This run uses the IHP SG13G2 PDK with a modified .lib file. The gates' delay, capacitance and power values were changed, so the results differ from those of the original IHP SG13G2. The other PDK files (.lef, .gds, wire RC) are unchanged.

File: config.mk
export PLATFORM = ihp-sg13g2
export DESIGN_NAME = stoch_decode
export DESIGN_NICKNAME = d
export VERILOG_FILES = /design/src/rtl/stoch_pkg.sv /design/src/rtl/stoch_lane_cnt.sv /design/src/rtl/stoch_decode.sv
export SDC_FILE = /design/constraint.sdc
export NUM_CORES = 1
export LEC_CHECK = 0
export BUFFER_PORTS_ARGS = -buffer_cell sg13g2_buf_2
export CORE_ASPECT_RATIO = 1.25
export CORE_MARGIN = 18
export CORE_UTILIZATION = 50
export DETAILED_ROUTE_END_ITERATION = 8
export LIB_FILES = /design/modified/sg13g2_stdcell_typ_1p20V_25C.lib
export PLACE_DENSITY = 0.79
export SLEW_MARGIN = 15
export SYNTH_ARGS = -nofsm -noshare
export SYNTH_HDL_FRONTEND = slang
export SYNTH_SLANG_ARGS = --single-unit
File: constraint.sdc
create_clock -name clk -period 0.9 [get_ports clk]
set_input_delay 0.045 -clock clk [delete_from_list [all_inputs] [get_ports clk]]
set_output_delay 0.045 -clock clk [all_outputs]
set_load 0.05 [all_outputs]
File: src/rtl/stoch_pkg.sv
// Shared sizing and FSM encoding for the stochastic bitstream decoder.
package stoch_pkg;
    localparam int INWD    = 8;
    localparam int DIM_OUT = 8;
    localparam int WIN     = 2 ** INWD;
    localparam int CNTW    = INWD + 1;

    typedef enum logic {
        IDLE = 1'b0,
        ACC  = 1'b1
    } state_t;
endpackage

File: src/rtl/stoch_lane_cnt.sv
// One lane: counts ones over a window and latches the window total on load.
module stoch_lane_cnt
    import stoch_pkg::*;
#(
    parameter int LANE_W = CNTW
) (
    input  logic              clk,
    input  logic              rst_n,
    input  logic              inc,
    input  logic              clr,
    input  logic              load,
    output logic [LANE_W-1:0] count
);

    logic [LANE_W-1:0] acc;

    // load folds the final beat into the result so the window total needs no extra cycle
    always_ff @(posedge clk or negedge rst_n) begin
        if (!rst_n) begin
            acc   <= '0;
            count <= '0;
        end else if (clr) begin
            acc <= '0;
        end else if (load) begin
            count <= acc + LANE_W'(inc);
            acc   <= '0;
        end else if (inc) begin
            acc <= acc + LANE_W'(1);
        end
    end

endmodule

File: src/rtl/stoch_decode.sv
// Stochastic-to-binary decoder: counts ones per lane over 2**INWD accepted beats.
module stoch_decode
    import stoch_pkg::state_t;
    import stoch_pkg::IDLE;
    import stoch_pkg::ACC;
#(
    parameter int DIM_OUT = stoch_pkg::DIM_OUT,
    parameter int INWD    = stoch_pkg::INWD
) (
    input  logic                          clk,
    input  logic                          rst_n,
    input  logic                          start,
    input  logic                          cont,
    input  logic                          clr,
    input  logic                          in_valid,
    output logic                          in_ready,
    input  logic [DIM_OUT-1:0]            bit_in,
    output logic                          out_valid,
    input  logic                          out_ready,
    output logic [DIM_OUT-1:0][INWD:0]    out_cnt,
    output logic                          busy
);

    localparam int CNTW = INWD + 1;

    state_t           state;
    state_t           state_nxt;
    logic [INWD-1:0]  win_cnt;
    logic             at_last;
    logic             accept;
    logic             last_beat;

    assign at_last   = &win_cnt;
    assign accept    = in_valid && in_ready && !clr;
    assign last_beat = accept && at_last;

    always_ff @(posedge clk or negedge rst_n) begin
        if (!rst_n) state <= IDLE;
        else        state <= state_nxt;
    end

    always_comb begin
        state_nxt = state;
        if (clr) begin
            state_nxt = IDLE;
        end else begin
            case (state)
                IDLE:    if (start) state_nxt = ACC;
                ACC:     if (last_beat && !cont) state_nxt = IDLE;
                default: state_nxt = IDLE;
            endcase
        end
    end

    // Hold off the final beat while an unconsumed result would otherwise be overwritten
    always_comb begin
        busy     = (state == ACC);
        in_ready = (state == ACC) && !(at_last && out_valid && !out_ready);
    end

    always_ff @(posedge clk or negedge rst_n) begin
        if (!rst_n)      win_cnt <= '0;
        else if (clr)    win_cnt <= '0;
        else if (accept) win_cnt <= win_cnt + INWD'(1);
    end

    always_ff @(posedge clk or negedge rst_n) begin
        if (!rst_n)         out_valid <= 1'b0;
        else if (last_beat) out_valid <= 1'b1;
        else if (out_ready) out_valid <= 1'b0;
    end

    for (genvar k = 0; k < DIM_OUT; k++) begin : g_lane
        stoch_lane_cnt #(
            .LANE_W(CNTW)
        ) u_lane (
            .clk   (clk),
            .rst_n (rst_n),
            .inc   (accept && bit_in[k]),
            .clr   (clr),
            .load  (last_beat),
            .count (out_cnt[k])
        );
    end

endmodule

File: ihp-sg13g2_excerpts/config.mk
# Excerpt of ihp-sg13g2/config.mk
# The design's config.mk overrides what is set with ?=.
export DONT_USE_CELLS += \
sg13g2_lgcp_1 \
sg13g2_sighold \
sg13g2_slgcp_1 \
sg13g2_dfrbp_2
export MIN_ROUTING_LAYER    ?= Metal2
export MAX_ROUTING_LAYER    ?= Metal5
File: ihp-sg13g2_excerpts/tech.lef
# Excerpt of ihp-sg13g2/lef/sg13g2_tech.lef
LAYER Metal1
  TYPE ROUTING ;
  DIRECTION HORIZONTAL ;
  PITCH 0.42 ;
  WIDTH 0.16 ;
END Metal1
LAYER Metal2
  TYPE ROUTING ;
  DIRECTION VERTICAL ;
  PITCH 0.48 ;
  WIDTH 0.20 ;
END Metal2
LAYER Metal3
  TYPE ROUTING ;
  DIRECTION HORIZONTAL ;
  PITCH 0.42 ;
  WIDTH 0.20 ;
END Metal3
LAYER Metal4
  TYPE ROUTING ;
  DIRECTION VERTICAL ;
  PITCH 0.48 ;
  WIDTH 0.20 ;
END Metal4
LAYER Metal5
  TYPE ROUTING ;
  DIRECTION HORIZONTAL ;
  PITCH 0.42 ;
  WIDTH 0.20 ;
END Metal5
# Excerpt of ihp-sg13g2/lef/sg13g2_stdcell.lef
SITE CoreSite
  CLASS CORE ;
  SIZE 0.48 BY 3.78 ;
END CoreSite
File: ihp-sg13g2_excerpts/setRC.tcl
# Excerpt of ihp-sg13g2/setRC.tcl
# Resistance in kohm and capacitance in pF, per um of wire. Final timing uses extracted values instead.
set_layer_rc -layer Metal2 -resistance 2.53519E-03 -capacitance 1.69121E-04
set_layer_rc -layer Metal3 -resistance 1.54329E-03 -capacitance 1.82832E-04
set_layer_rc -layer Metal4 -resistance 6.31424E-04 -capacitance 1.66454E-04
set_layer_rc -layer Metal5 -resistance 6.84051E-04 -capacitance 8.57431E-05
set_wire_rc -signal -resistance 2.07259E-03 -capacitance 1.73072E-04
set_wire_rc -clock -resistance 2.48603E-03 -capacitance 1.44812E-04
File: ihp-sg13g2_excerpts/modified/cells.lib
/* modified .lib: these are not the original PDK's values */
/* Excerpt of the modified library that the flow read. Cells: for some kinds of gate, the type with
   the most instances after synthesis. It also covers part of the worst setup path after synthesis.
   Some of that path's arcs have their delay table, with only the index points near the path's slews
   and loads. Of an arc's conditions, only those that set its delay on the path are kept. Further
   tables are examples, with their first few index points only. Everything else is left out. */
/* /design/modified/sg13g2_stdcell_typ_1p20V_25C.lib (modified) */
library (sg13g2_stdcell_typ_1p20V_25C) {
  delay_model : table_lookup;
  capacitive_load_unit (1,pf);
  leakage_power_unit : "1pW";
  time_unit : "1ns";
  voltage_unit : "1V";
  nom_voltage : 1.2;
  power_lut_template (POWER_7x7ds1) {
    variable_1 : input_transition_time;
    variable_2 : total_output_net_capacitance;
  }
  lu_table_template (TIMING_DELAY_7x7ds1) {
    variable_1 : input_net_transition;
    variable_2 : total_output_net_capacitance;
  }
  power_lut_template (passive_POWER_7x1ds1) {
    variable_1 : input_transition_time;
  }
  cell (sg13g2_a21o_1) {
    area : 12.7008;
    cell_leakage_power : 234.278;
    pin (X) {
      direction : "output";
      function : "((A1*A2)+B1)";
      max_capacitance : 0.3;
      timing () {
        related_pin : "A1";
        timing_sense : positive_unate;
        timing_type : combinational;
        cell_rise (TIMING_DELAY_7x7ds1) {
          index_1 ("0.0186, 0.0966");
          index_2 ("0.001, 0.0234, 0.039");
          values ( \
            "0.0629996, 0.118139, 0.152469", \
            "0.0909815, 0.146218, 0.180532" \
          );
        }
      }
    }
    pin (A1) {
      direction : "input";
      capacitance : 0.00222842;
    }
    pin (A2) {
      direction : "input";
      capacitance : 0.00230202;
    }
    pin (B1) {
      direction : "input";
      capacitance : 0.00215794;
    }
  }
  cell (sg13g2_and2_1) {
    area : 9.072;
    cell_leakage_power : 222.928;
    pin (X) {
      direction : "output";
      function : "(A*B)";
      max_capacitance : 0.3;
      timing () {
        related_pin : "B";
        timing_sense : positive_unate;
        timing_type : combinational;
        cell_rise (TIMING_DELAY_7x7ds1) {
          index_1 ("0.0966, 0.174, 0.3294");
          index_2 ("0.001, 0.0234");
          values ( \
            "0.0946573, 0.159415", \
            "0.11426, 0.180132", \
            "0.142536, 0.210755" \
          );
        }
      }
    }
    pin (A) {
      direction : "input";
      capacitance : 0.00200862;
    }
    pin (B) {
      direction : "input";
      capacitance : 0.00200353;
    }
  }
  cell (sg13g2_buf_2) {
    area : 9.072;
    cell_leakage_power : 281.395;
    pin (X) {
      direction : "output";
      function : "A";
      max_capacitance : 0.6;
      timing () {
        related_pin : "A";
        timing_sense : positive_unate;
        timing_type : combinational;
        cell_fall (TIMING_DELAY_7x7ds1) {
          index_1 ("0.0186, 0.0966");
          index_2 ("0.001, 0.0468, 0.078");
          values ( \
            "0.0604372, 0.121342, 0.156129", \
            "0.0963554, 0.158548, 0.193418" \
          );
        }
      }
    }
    pin (A) {
      direction : "input";
      capacitance : 0.00269784;
    }
  }
  cell (sg13g2_dfrbpq_1) {
    area : 48.9888;
    cell_leakage_power : 959.77;
    pin (Q) {
      direction : "output";
      function : "IQ";
      max_capacitance : 0.3;
      timing () {
        related_pin : "CLK";
        timing_sense : non_unate;
        timing_type : rising_edge;
        cell_rise (TIMING_DELAY_7x7ds1) {
          index_1 ("0.0186, 0.0966, 0.174");
          index_2 ("0.039, 0.0648, 0.108");
          values ( \
            "0.158923, 0.202045, 0.27377", \
            "0.18188, 0.224788, 0.29656", \
            "0.197203, 0.240103, 0.311854" \
          );
        }
      }
    }
    pin (CLK) {
      direction : "input";
      capacitance : 0.0025758;
      internal_power () {
        rise_power (passive_POWER_7x1ds1) {
          index_1 ("0.0186, 0.0966, 0.174");
          values ( \
            "0.0107154, 0.0103407, 0.0103663" \
          );
        }
      }
    }
    pin (D) {
      direction : "input";
      capacitance : 0.00132025;
    }
    pin (RESET_B) {
      direction : "input";
      capacitance : 0.00473059;
    }
    ff (IQ,IQN) {
      clear : "RESET_B'";
      clocked_on : "CLK";
      next_state : "D";
    }
  }
  cell (sg13g2_inv_1) {
    area : 5.4432;
    cell_leakage_power : 159.398;
    pin (Y) {
      direction : "output";
      function : "!(A)";
      max_capacitance : 0.3;
      timing () {
        related_pin : "A";
        timing_sense : negative_unate;
        timing_type : combinational;
        cell_rise (TIMING_DELAY_7x7ds1) {
          index_1 ("0.0186, 0.0966");
          index_2 ("0.001, 0.0234, 0.039");
          values ( \
            "0.0180969, 0.0747093, 0.112761", \
            "0.0350534, 0.112094, 0.151661" \
          );
        }
      }
    }
    pin (A) {
      direction : "input";
      capacitance : 0.00240866;
    }
  }
  cell (sg13g2_nand2_1) {
    area : 7.2576;
    cell_leakage_power : 101.557;
    pin (Y) {
      direction : "output";
      function : "!(A*B)";
      max_capacitance : 0.3;
      timing () {
        related_pin : "B";
        timing_sense : negative_unate;
        timing_type : combinational;
        cell_rise (TIMING_DELAY_7x7ds1) {
          index_1 ("0.0186, 0.0966");
          index_2 ("0.001, 0.0234");
          values ( \
            "0.0270087, 0.0920417", \
            "0.0532813, 0.136142" \
          );
        }
      }
      internal_power () {
        related_pin : "B";
        rise_power (POWER_7x7ds1) {
          index_1 ("0.0186, 0.0966, 0.174");
          index_2 ("0.001, 0.0234");
          values ( \
            "0.0012468, 0.0013411", \
            "0.00114929, 0.00125409", \
            "0.00122365, 0.00121467" \
          );
        }
      }
    }
    pin (A) {
      direction : "input";
      capacitance : 0.00190471;
    }
    pin (B) {
      direction : "input";
      capacitance : 0.00196556;
    }
  }
  cell (sg13g2_nor2_1) {
    area : 7.2576;
    cell_leakage_power : 226.381;
    pin (Y) {
      direction : "output";
      function : "!(A+B)";
      max_capacitance : 0.3;
      timing () {
        related_pin : "A";
        timing_sense : negative_unate;
        timing_type : combinational;
        cell_rise (TIMING_DELAY_7x7ds1) {
          index_1 ("0.0186, 0.0966");
          index_2 ("0.001, 0.0234");
          values ( \
            "0.04027, 0.166", \
            "0.0629862, 0.195878" \
          );
        }
      }
    }
    pin (A) {
      direction : "input";
      capacitance : 0.00209807;
    }
    pin (B) {
      direction : "input";
      capacitance : 0.00201415;
    }
  }
  cell (sg13g2_o21ai_1) {
    area : 9.072;
    cell_leakage_power : 283.674;
    pin (Y) {
      direction : "output";
      function : "!((A1+A2)*B1)";
      max_capacitance : 0.3;
      timing () {
        related_pin : "B1";
        timing_sense : negative_unate;
        timing_type : combinational;
        when : "(!A1 * A2)";
        cell_fall (TIMING_DELAY_7x7ds1) {
          index_1 ("0.0186, 0.0966, 0.174");
          index_2 ("0.001, 0.0234, 0.039");
          values ( \
            "0.025342, 0.104099, 0.157439", \
            "0.0425945, 0.136871, 0.191013", \
            "0.0517559, 0.164886, 0.222701" \
          );
        }
      }
    }
    pin (A1) {
      direction : "input";
      capacitance : 0.00289953;
    }
    pin (A2) {
      direction : "input";
      capacitance : 0.00287292;
    }
    pin (B1) {
      direction : "input";
      capacitance : 0.00276028;
    }
  }
  cell (sg13g2_or4_1) {
    area : 14.5152;
    cell_leakage_power : 179.958;
    pin (X) {
      direction : "output";
      function : "(A+B+C+D)";
      max_capacitance : 0.3;
      timing () {
        related_pin : "D";
        timing_sense : positive_unate;
        timing_type : combinational;
        cell_fall (TIMING_DELAY_7x7ds1) {
          index_1 ("0.0186, 0.0966");
          index_2 ("0.001, 0.0234");
          values ( \
            "0.136495, 0.220616", \
            "0.161579, 0.246042" \
          );
        }
      }
    }
    pin (A) {
      direction : "input";
      capacitance : 0.00253609;
    }
    pin (B) {
      direction : "input";
      capacitance : 0.00244721;
    }
    pin (C) {
      direction : "input";
      capacitance : 0.0024151;
    }
    pin (D) {
      direction : "input";
      capacitance : 0.00233464;
    }
  }
  cell (sg13g2_xnor2_1) {
    area : 14.5152;
    cell_leakage_power : 276.569;
    pin (Y) {
      direction : "output";
      function : "!(A^B)";
      max_capacitance : 0.3;
      timing () {
        related_pin : "A";
        timing_sense : non_unate;
        timing_type : combinational;
        cell_rise (TIMING_DELAY_7x7ds1) {
          index_1 ("0.0186, 0.0966");
          index_2 ("0.001, 0.0234");
          values ( \
            "0.0402531, 0.137947", \
            "0.060634, 0.161751" \
          );
        }
      }
      internal_power () {
        related_pin : "B";
        rise_power (POWER_7x7ds1) {
          index_1 ("0.0186, 0.0966, 0.174");
          index_2 ("0.001, 0.0234");
          values ( \
            "0.00421597, 0.00419845", \
            "0.00403726, 0.00412081", \
            "0.00404022, 0.0041282" \
          );
        }
      }
    }
    pin (A) {
      direction : "input";
      capacitance : 0.00505961;
    }
    pin (B) {
      direction : "input";
      capacitance : 0.00457948;
    }
  }
}
(results with the modified .lib)
# Word level (Yosys, flattened, before mapping)
# Index checks and enable logic that the tools add are counted.
classes:
  reduce_logical: 31
  bitwise_logic: 2
  n_mux: 32
  addsub: 17
op_table:
  columns: ["cell", "count"]
  rows:
  - ["2-to-1 mux 9 bit", 24]
  - ["adder 9 x 1 -> 9 bit", 8]
  - ["adder 9 x 1 -> 9 bit, second input constant", 8]
  - ["nonzero test 3 bit", 8]
  - ["2-to-1 mux 8 bit", 2]
  - ["logical AND 1 bit", 15]
  - ["adder 8 x 1 -> 8 bit, second input constant", 1]
  - ["AND reduction 8 bit", 1]
  - ["2-to-1 mux 1 bit", 5]
  - ["zero test 1 bit", 4]
  - ["nonzero test 2 bit", 2]
  - ["NOT 1 bit", 2]
  - ["case mux 1 bit (2 select lines)", 1]
  - ["AND reduction 2 bit", 1]
word_totals:
  out_inout_bits: 75
  word_cells: 101
  regBits: 154

# Longest topological paths before layout
logic_depth:
  ltp_word: 12
  ltp_mapped: 8
  mapped_depth_nobuf: 5

# Modules after synthesis
# A second synthesis with hierarchy kept.
unflattened:
  hier_cells: 655
  hier_area_um2: 12341.5
modules_own_cells:
  columns: ["module", "instances", "area_each_um2", "cells_each"]
  rows:
  - ["stoch_lane_cnt", 8, 1406.2, 73]
  - ["stoch_decode", 1, 1092.3, 71]

# Worst setup path after synthesis
# No wires, ideal clock.
synth_path:
  path_kind: "flip-flop to flip-flop"
  from: "register state (netlist: busy)"
  to: "register g_lane[0].u_lane.count[2]"
  synth_period_minus_slack_ps: 950
  t_required_ps: 828
  path_stages_with_launch: 9
  t_arrival_ps: 877
  setup_slack_ps: -50
  cell_sequence: "dfrbpq_1 > and2_1 > nand2b_1 > buf_2 > or4_1 > buf_2 > buf_2 > nand2_1 > o21ai_1"
synth_between:
  elab_chain_cells: 5
  elab_cells_between_ends: 7
  classes_between: "1 x add/sub; 6 x reduce/logical"
synth_lines:
  columns: ["element", "line", "source"]
  rows:
  - ["start, declared", "stoch_decode.sv:26", "state_t state;"]
  - ["start signal, assigned", "stoch_decode.sv:39", "else state <= state_nxt;"]
  - ["logical AND 1 bit *", "stoch_decode.sv:58", "in_ready = (state == ACC) && !(at_last && out_valid && !out_ready);"]
  - ["logical AND 1 bit * (2 in series)", "stoch_decode.sv:34", "assign accept = in_valid && in_ready && !clr;"]
  - ["logical AND 1 bit, on equally long branches", "stoch_decode.sv:79, stoch_decode.sv:35", null]
  - ["adder 9 x 1 -> 9 bit / AND reduction 2 bit (equally long branches)", null, null]
  - ["end signal, assigned", "stoch_lane_cnt.sv:25", "count <= acc + LANE_W'(inc);"]
  - ["end, declared", "stoch_lane_cnt.sv:12", "output logic [LANE_W-1:0] count"]
# Every way passes the cells marked *; elsewhere a longest branch is shown, timed or not.
# A chain may end at the register's enable or synchronous reset.

# Final worst setup path
layout_path:
  from: "register win_cnt[1]"
  to: "output in_ready"
layout_between:
  elab_chain_cells: 5
layout_lines:
  columns: ["element", "line", "source"]
  rows:
  - ["start, declared", "stoch_decode.sv:28", "logic [INWD-1:0] win_cnt;"]
  - ["start signal, assigned", "stoch_decode.sv:64", "else if (accept) win_cnt <= win_cnt + INWD'(1);"]
  - ["AND reduction 8 bit", "stoch_decode.sv:33", "assign at_last = &win_cnt;"]
  - ["logical AND 1 bit (2 in series)", "stoch_decode.sv:58", null]
  - ["zero test 1 bit", "stoch_decode.sv:58", null]
  - ["logical AND 1 bit", "stoch_decode.sv:58", null]
  - ["end, declared", "stoch_decode.sv:16", "output logic in_ready,"]
# No other way between the ends.

# The excerpt's cells in the synthesized netlist
synth_cells_by_type:
  columns: ["cell_type", "count", "area_um2"]
  rows:
  - ["dfrbpq_1", 154, 7544.3]
  - ["nand2_1", 93, 675.0]
  - ["nor2_1", 88, 638.7]
  - ["xnor2_1", 71, 1030.6]
  - ["o21ai_1", 71, 644.1]
  - ["buf_2", 36, 326.6]
  - ["inv_1", 15, 81.6]
  - ["and2_1", 7, 63.5]
  - ["or4_1", 1, 14.5]
  - ["a21o_1", 1, 12.7]
  - ["other types (16)", 175, 1950.5]
  - ["all cells", 712, 12982.0]

# Slew, load and delay along the worst setup path after synthesis
# No wires, ideal clock.
synth_launch:
  path_kind: "flip-flop to flip-flop"
  launch_clk_at_ns: 0.0000
synth_arcs:
  columns: ["cell_type", "pins", "edge_in_out", "input_slew_ns", "load_cap_pF", "arc_delay_ns"]
  rows:
  - ["dfrbpq_1", "CLK->Q", "rise->rise", 0.0000, 0.0582, 0.1855]
  - ["and2_1", "B->X", "rise->rise", 0.1455, 0.0084, 0.1287]
  - ["nand2b_1", "B->Y", "rise->fall", 0.0463, 0.0026, 0.0545]
  - ["buf_2", "A->X", "fall->fall", 0.0342, 0.0184, 0.0908]
  - ["or4_1", "D->X", "fall->fall", 0.0409, 0.0026, 0.1499]
  - ["buf_2", "A->X", "fall->fall", 0.0398, 0.0223, 0.0987]
  - ["buf_2", "A->X", "fall->fall", 0.0466, 0.0189, 0.0973]
  - ["nand2_1", "B->Y", "fall->rise", 0.0419, 0.0028, 0.0406]
  - ["o21ai_1", "B1->Y", "rise->fall", 0.0393, 0.0013, 0.0312]
synth_path_end:
  t_arrival_ns: 0.8772
  t_required_ns: 0.8275
  setup_slack_ns: -0.0497

(results with the modified .lib)
==> flow_summary.ini <==
[status]
status = finished, violations left
violations = fanout limit, setup timing

[synth]
synthSimpleGateAreaFrac_pct = 19.8
synthesis.nets = 727
ys_types = 26
synth_compound_area_share_pct = 5.13
ys_seq_elements = 154
synth_top_area_cell = dfrbpq_1
synth.area.top_cells = dfrbpq_1 58%, xnor2_1 7.9%, nand2_1 5.2%, o21ai_1 5.0%, nor2_1 4.9%
syn_inst = 712
yosys_warnings = 1
synth_comb_area_leader = simple AND/OR/NAND/NOR gates
synthDominantCellAreaShare_pct = 58.1
synth_area_um2 = 13000
synth.area.mux_share_pct = 0
syn_avg_cell_area_um2 = 18.2
yosysSeqAreaShare_pct = 58.1
synth-xor-area-share_pct = 12.5

[global_routing]
antenna_found_initial = 0
grt_use_total_pct = 8.34
grt_max_degree = 17
grt_overflow = 0
grt_pass1_vias = 5673
grt_pass1_wl_um = 37900

[timing]
worst_hold_slack_ns = 0.0334
hold_viol = 0
fin_crit_sh_pct = 135
drv_fanout = 1
worst-slew-pin-transition_ns = 0.254
finalCriticalPeriod_ns = 1.22
clock_skew_ns = 0.0102
finalSetupViolCount = 155
slew_viol_final = 0
rsz0062_at_grt = yes
fin_ws_ns = -0.317
timing.slew.headroom_pct = 89.9
max_freq_mhz = 822

[drt]
viasPerCell = 5.98
wl_metal2_um = 15400
wl_metal3_um = 9780
postRouteAntennaNets = 0
wl_per_cell_um = 27.1
routed-wl-metal4_um = 1360
drt_first_iter_violations = 306
routed_wl_um = 26600
via_count = 5858
dr.pass1.iters = 5
drc = 0

[clock_network]
cts_root_buf = buf_8
clk_latency_ns = 0.37
cts_sinks = 154
cts-buffers-inserted = 49
cts_tree = done
clk_transition_reported_paths_ns = 0.03
h-tree-depth = 5
ctsLongestPathBuffers = 3

[floorplan]
die_area_um2 = 38900
die_x_um = 180
tapCellCount = 0
die_h_um = 216
io-pin-count = 90
rows = 47
coreArea_um2 = 25500
initial_core_util_pct = 50.9

[setup_path]
cp.arrival_ns = 1.17
cp-start-kind = flip-flop
crit_fanout = 2
critPathKind = flip-flop to primary output
setup.worst_path.end_class = primary output
cp.required_ns = 0.85

[place]
gp_congestion = 0.490
hpwl_um = 17800
io_buffers = 89
dpl_worst_slack_ns = -0.141

[final_layout]
nets = 990
drive_gt1_share_pct = 35.7
n_antenna_cell = 0
fillers = 989
area_growth_pct = 41.1
final_common_cell = dfrbpq_1
final_cell_mix = 153 x dfrbpq_1, 119 x buf_2, 81 x nand2_1

[flow_run]
maxCapViolations = 0

[pwr]
vdd.ir_drop.worst_v = 0.0163
cellLeakagePower_nw = 1260
powerDensity_nw_per_um2 = 899

[min_path]
min_path_type = primary input to async pin
==> power by group <==
group	total, W	switching (W)	internal, W
clock	0.00700	0.00229	0.00470
combinational	0.000457	0.000240	0.000217
sequential	0.00902	0.00000681	0.00901
==> flip-flops by register name, indices dropped and copies added (netlist names) <==
| signal | cells |
|---|---|
| busy | 1 |
| g_lane.u_lane.acc | 72 |
| g_lane.u_lane.count | 72 |
| out_valid | 1 |
| win_cnt | 8 |
==> metrics by stage <==
step	utilization [%]	power (W)	instances	setup TNS, ns	instance area, um2
final	71.8	0.0165	980	-33.67	18300
after global placement	57.7	0.00938	888	-7.30	14700
after floorplan	-	0.00917	712	0	13000
after global routing	71.8	0.0169	980	-43.59	18300
after detailed placement	57.7	0.00939	888	-9.73	14700
after CTS	66.2	0.0164	971	-20.29	16900
==> what timing repair did <==
| item | CTS | global route |
|---|---|---|
| hold buffers | 15 | 0 |
| setup buffers | 13 | 15 |
| hold endpoints to repair | 60 | 0 |
| gates resized for setup | 36 | 176 |
| pin swaps | 6 | 167 |
| setup endpoints to repair | 143 | 155 |
==> layout make-up <==
type / count / area (um2) / share of cell area [%]
repair buffers: 265 / 3790 / 20.7
clock buffers: 56 / 1570 / 8.55
multi-input cells: 490 / 5340 / 29.1
flip-flops and latches: 154 / 7550 / 41.2
inverters: 15 / 81.6 / 0.446
==> logic make-up after synthesis <==
| group | after synthesis |
|---|---|
| simple gates | 305 |
| xor+xnor | 112 |
| compound gates | 73 |
| flops | 154 |
| buf+inv | 68 |
==> metal layers <==
layer	GRT usage, %	share of wire [%]	up-vias
Metal3	11.5	37	197
Metal5	0	0.086	-
Metal1	-	-	3036
Metal2	23.2	58	2621
Metal4	0.0911	5.1	4
==> synth_stat cells <==
master / n
and4_1: 6
or2_1: 1
dfrbpq_1: 154
a21oi_1: 1
and2_1: 7
inv_1: 15
buf_4: 1
nor2b_1: 1
nor4_1: 23
nand4_1: 19
nand2_1: 93
buf_8: 2
buf_1: 14
xnor2_1: 71
o21ai_1: 71
xor2_1: 41
nor3_1: 27
nand3_1: 33
or4_1: 1
and3_1: 1
nand2b_1: 2
buf_2: 36
nor3_2: 2
nor2_1: 88
a21o_1: 1
or3_1: 1
==> path summary, 6_finish.rpt <==
path,slack [ns],to,cells past startpoint,from
max,-0.32,in_ready,7,win_cnt[1]
min,0.03,g_lane[6].u_lane.acc[2],2,rst_n
max reg2reg,-0.28,g_lane[7].u_lane.count[8],11,win_cnt[1]
min reg2reg,0.18,g_lane[6].u_lane.count[0],2,g_lane[6].u_lane.count[0]
max in group asynchronous,0.56,g_lane[1].u_lane.acc[4],3,rst_n
min in group clk,0.06,win_cnt[6],7,in_valid
==> critical path, cell delays in order, from the launching register on <==
cell and delay, ns:
dfrbpq_1 0.11, nand4_1 0.11, buf_2 0.10, or3_1 0.16, buf_8 0.09, buf_8 0.07, and2_1 0.08, buf_8 0.09
Note: power is estimated with default switching activity, not from simulation.
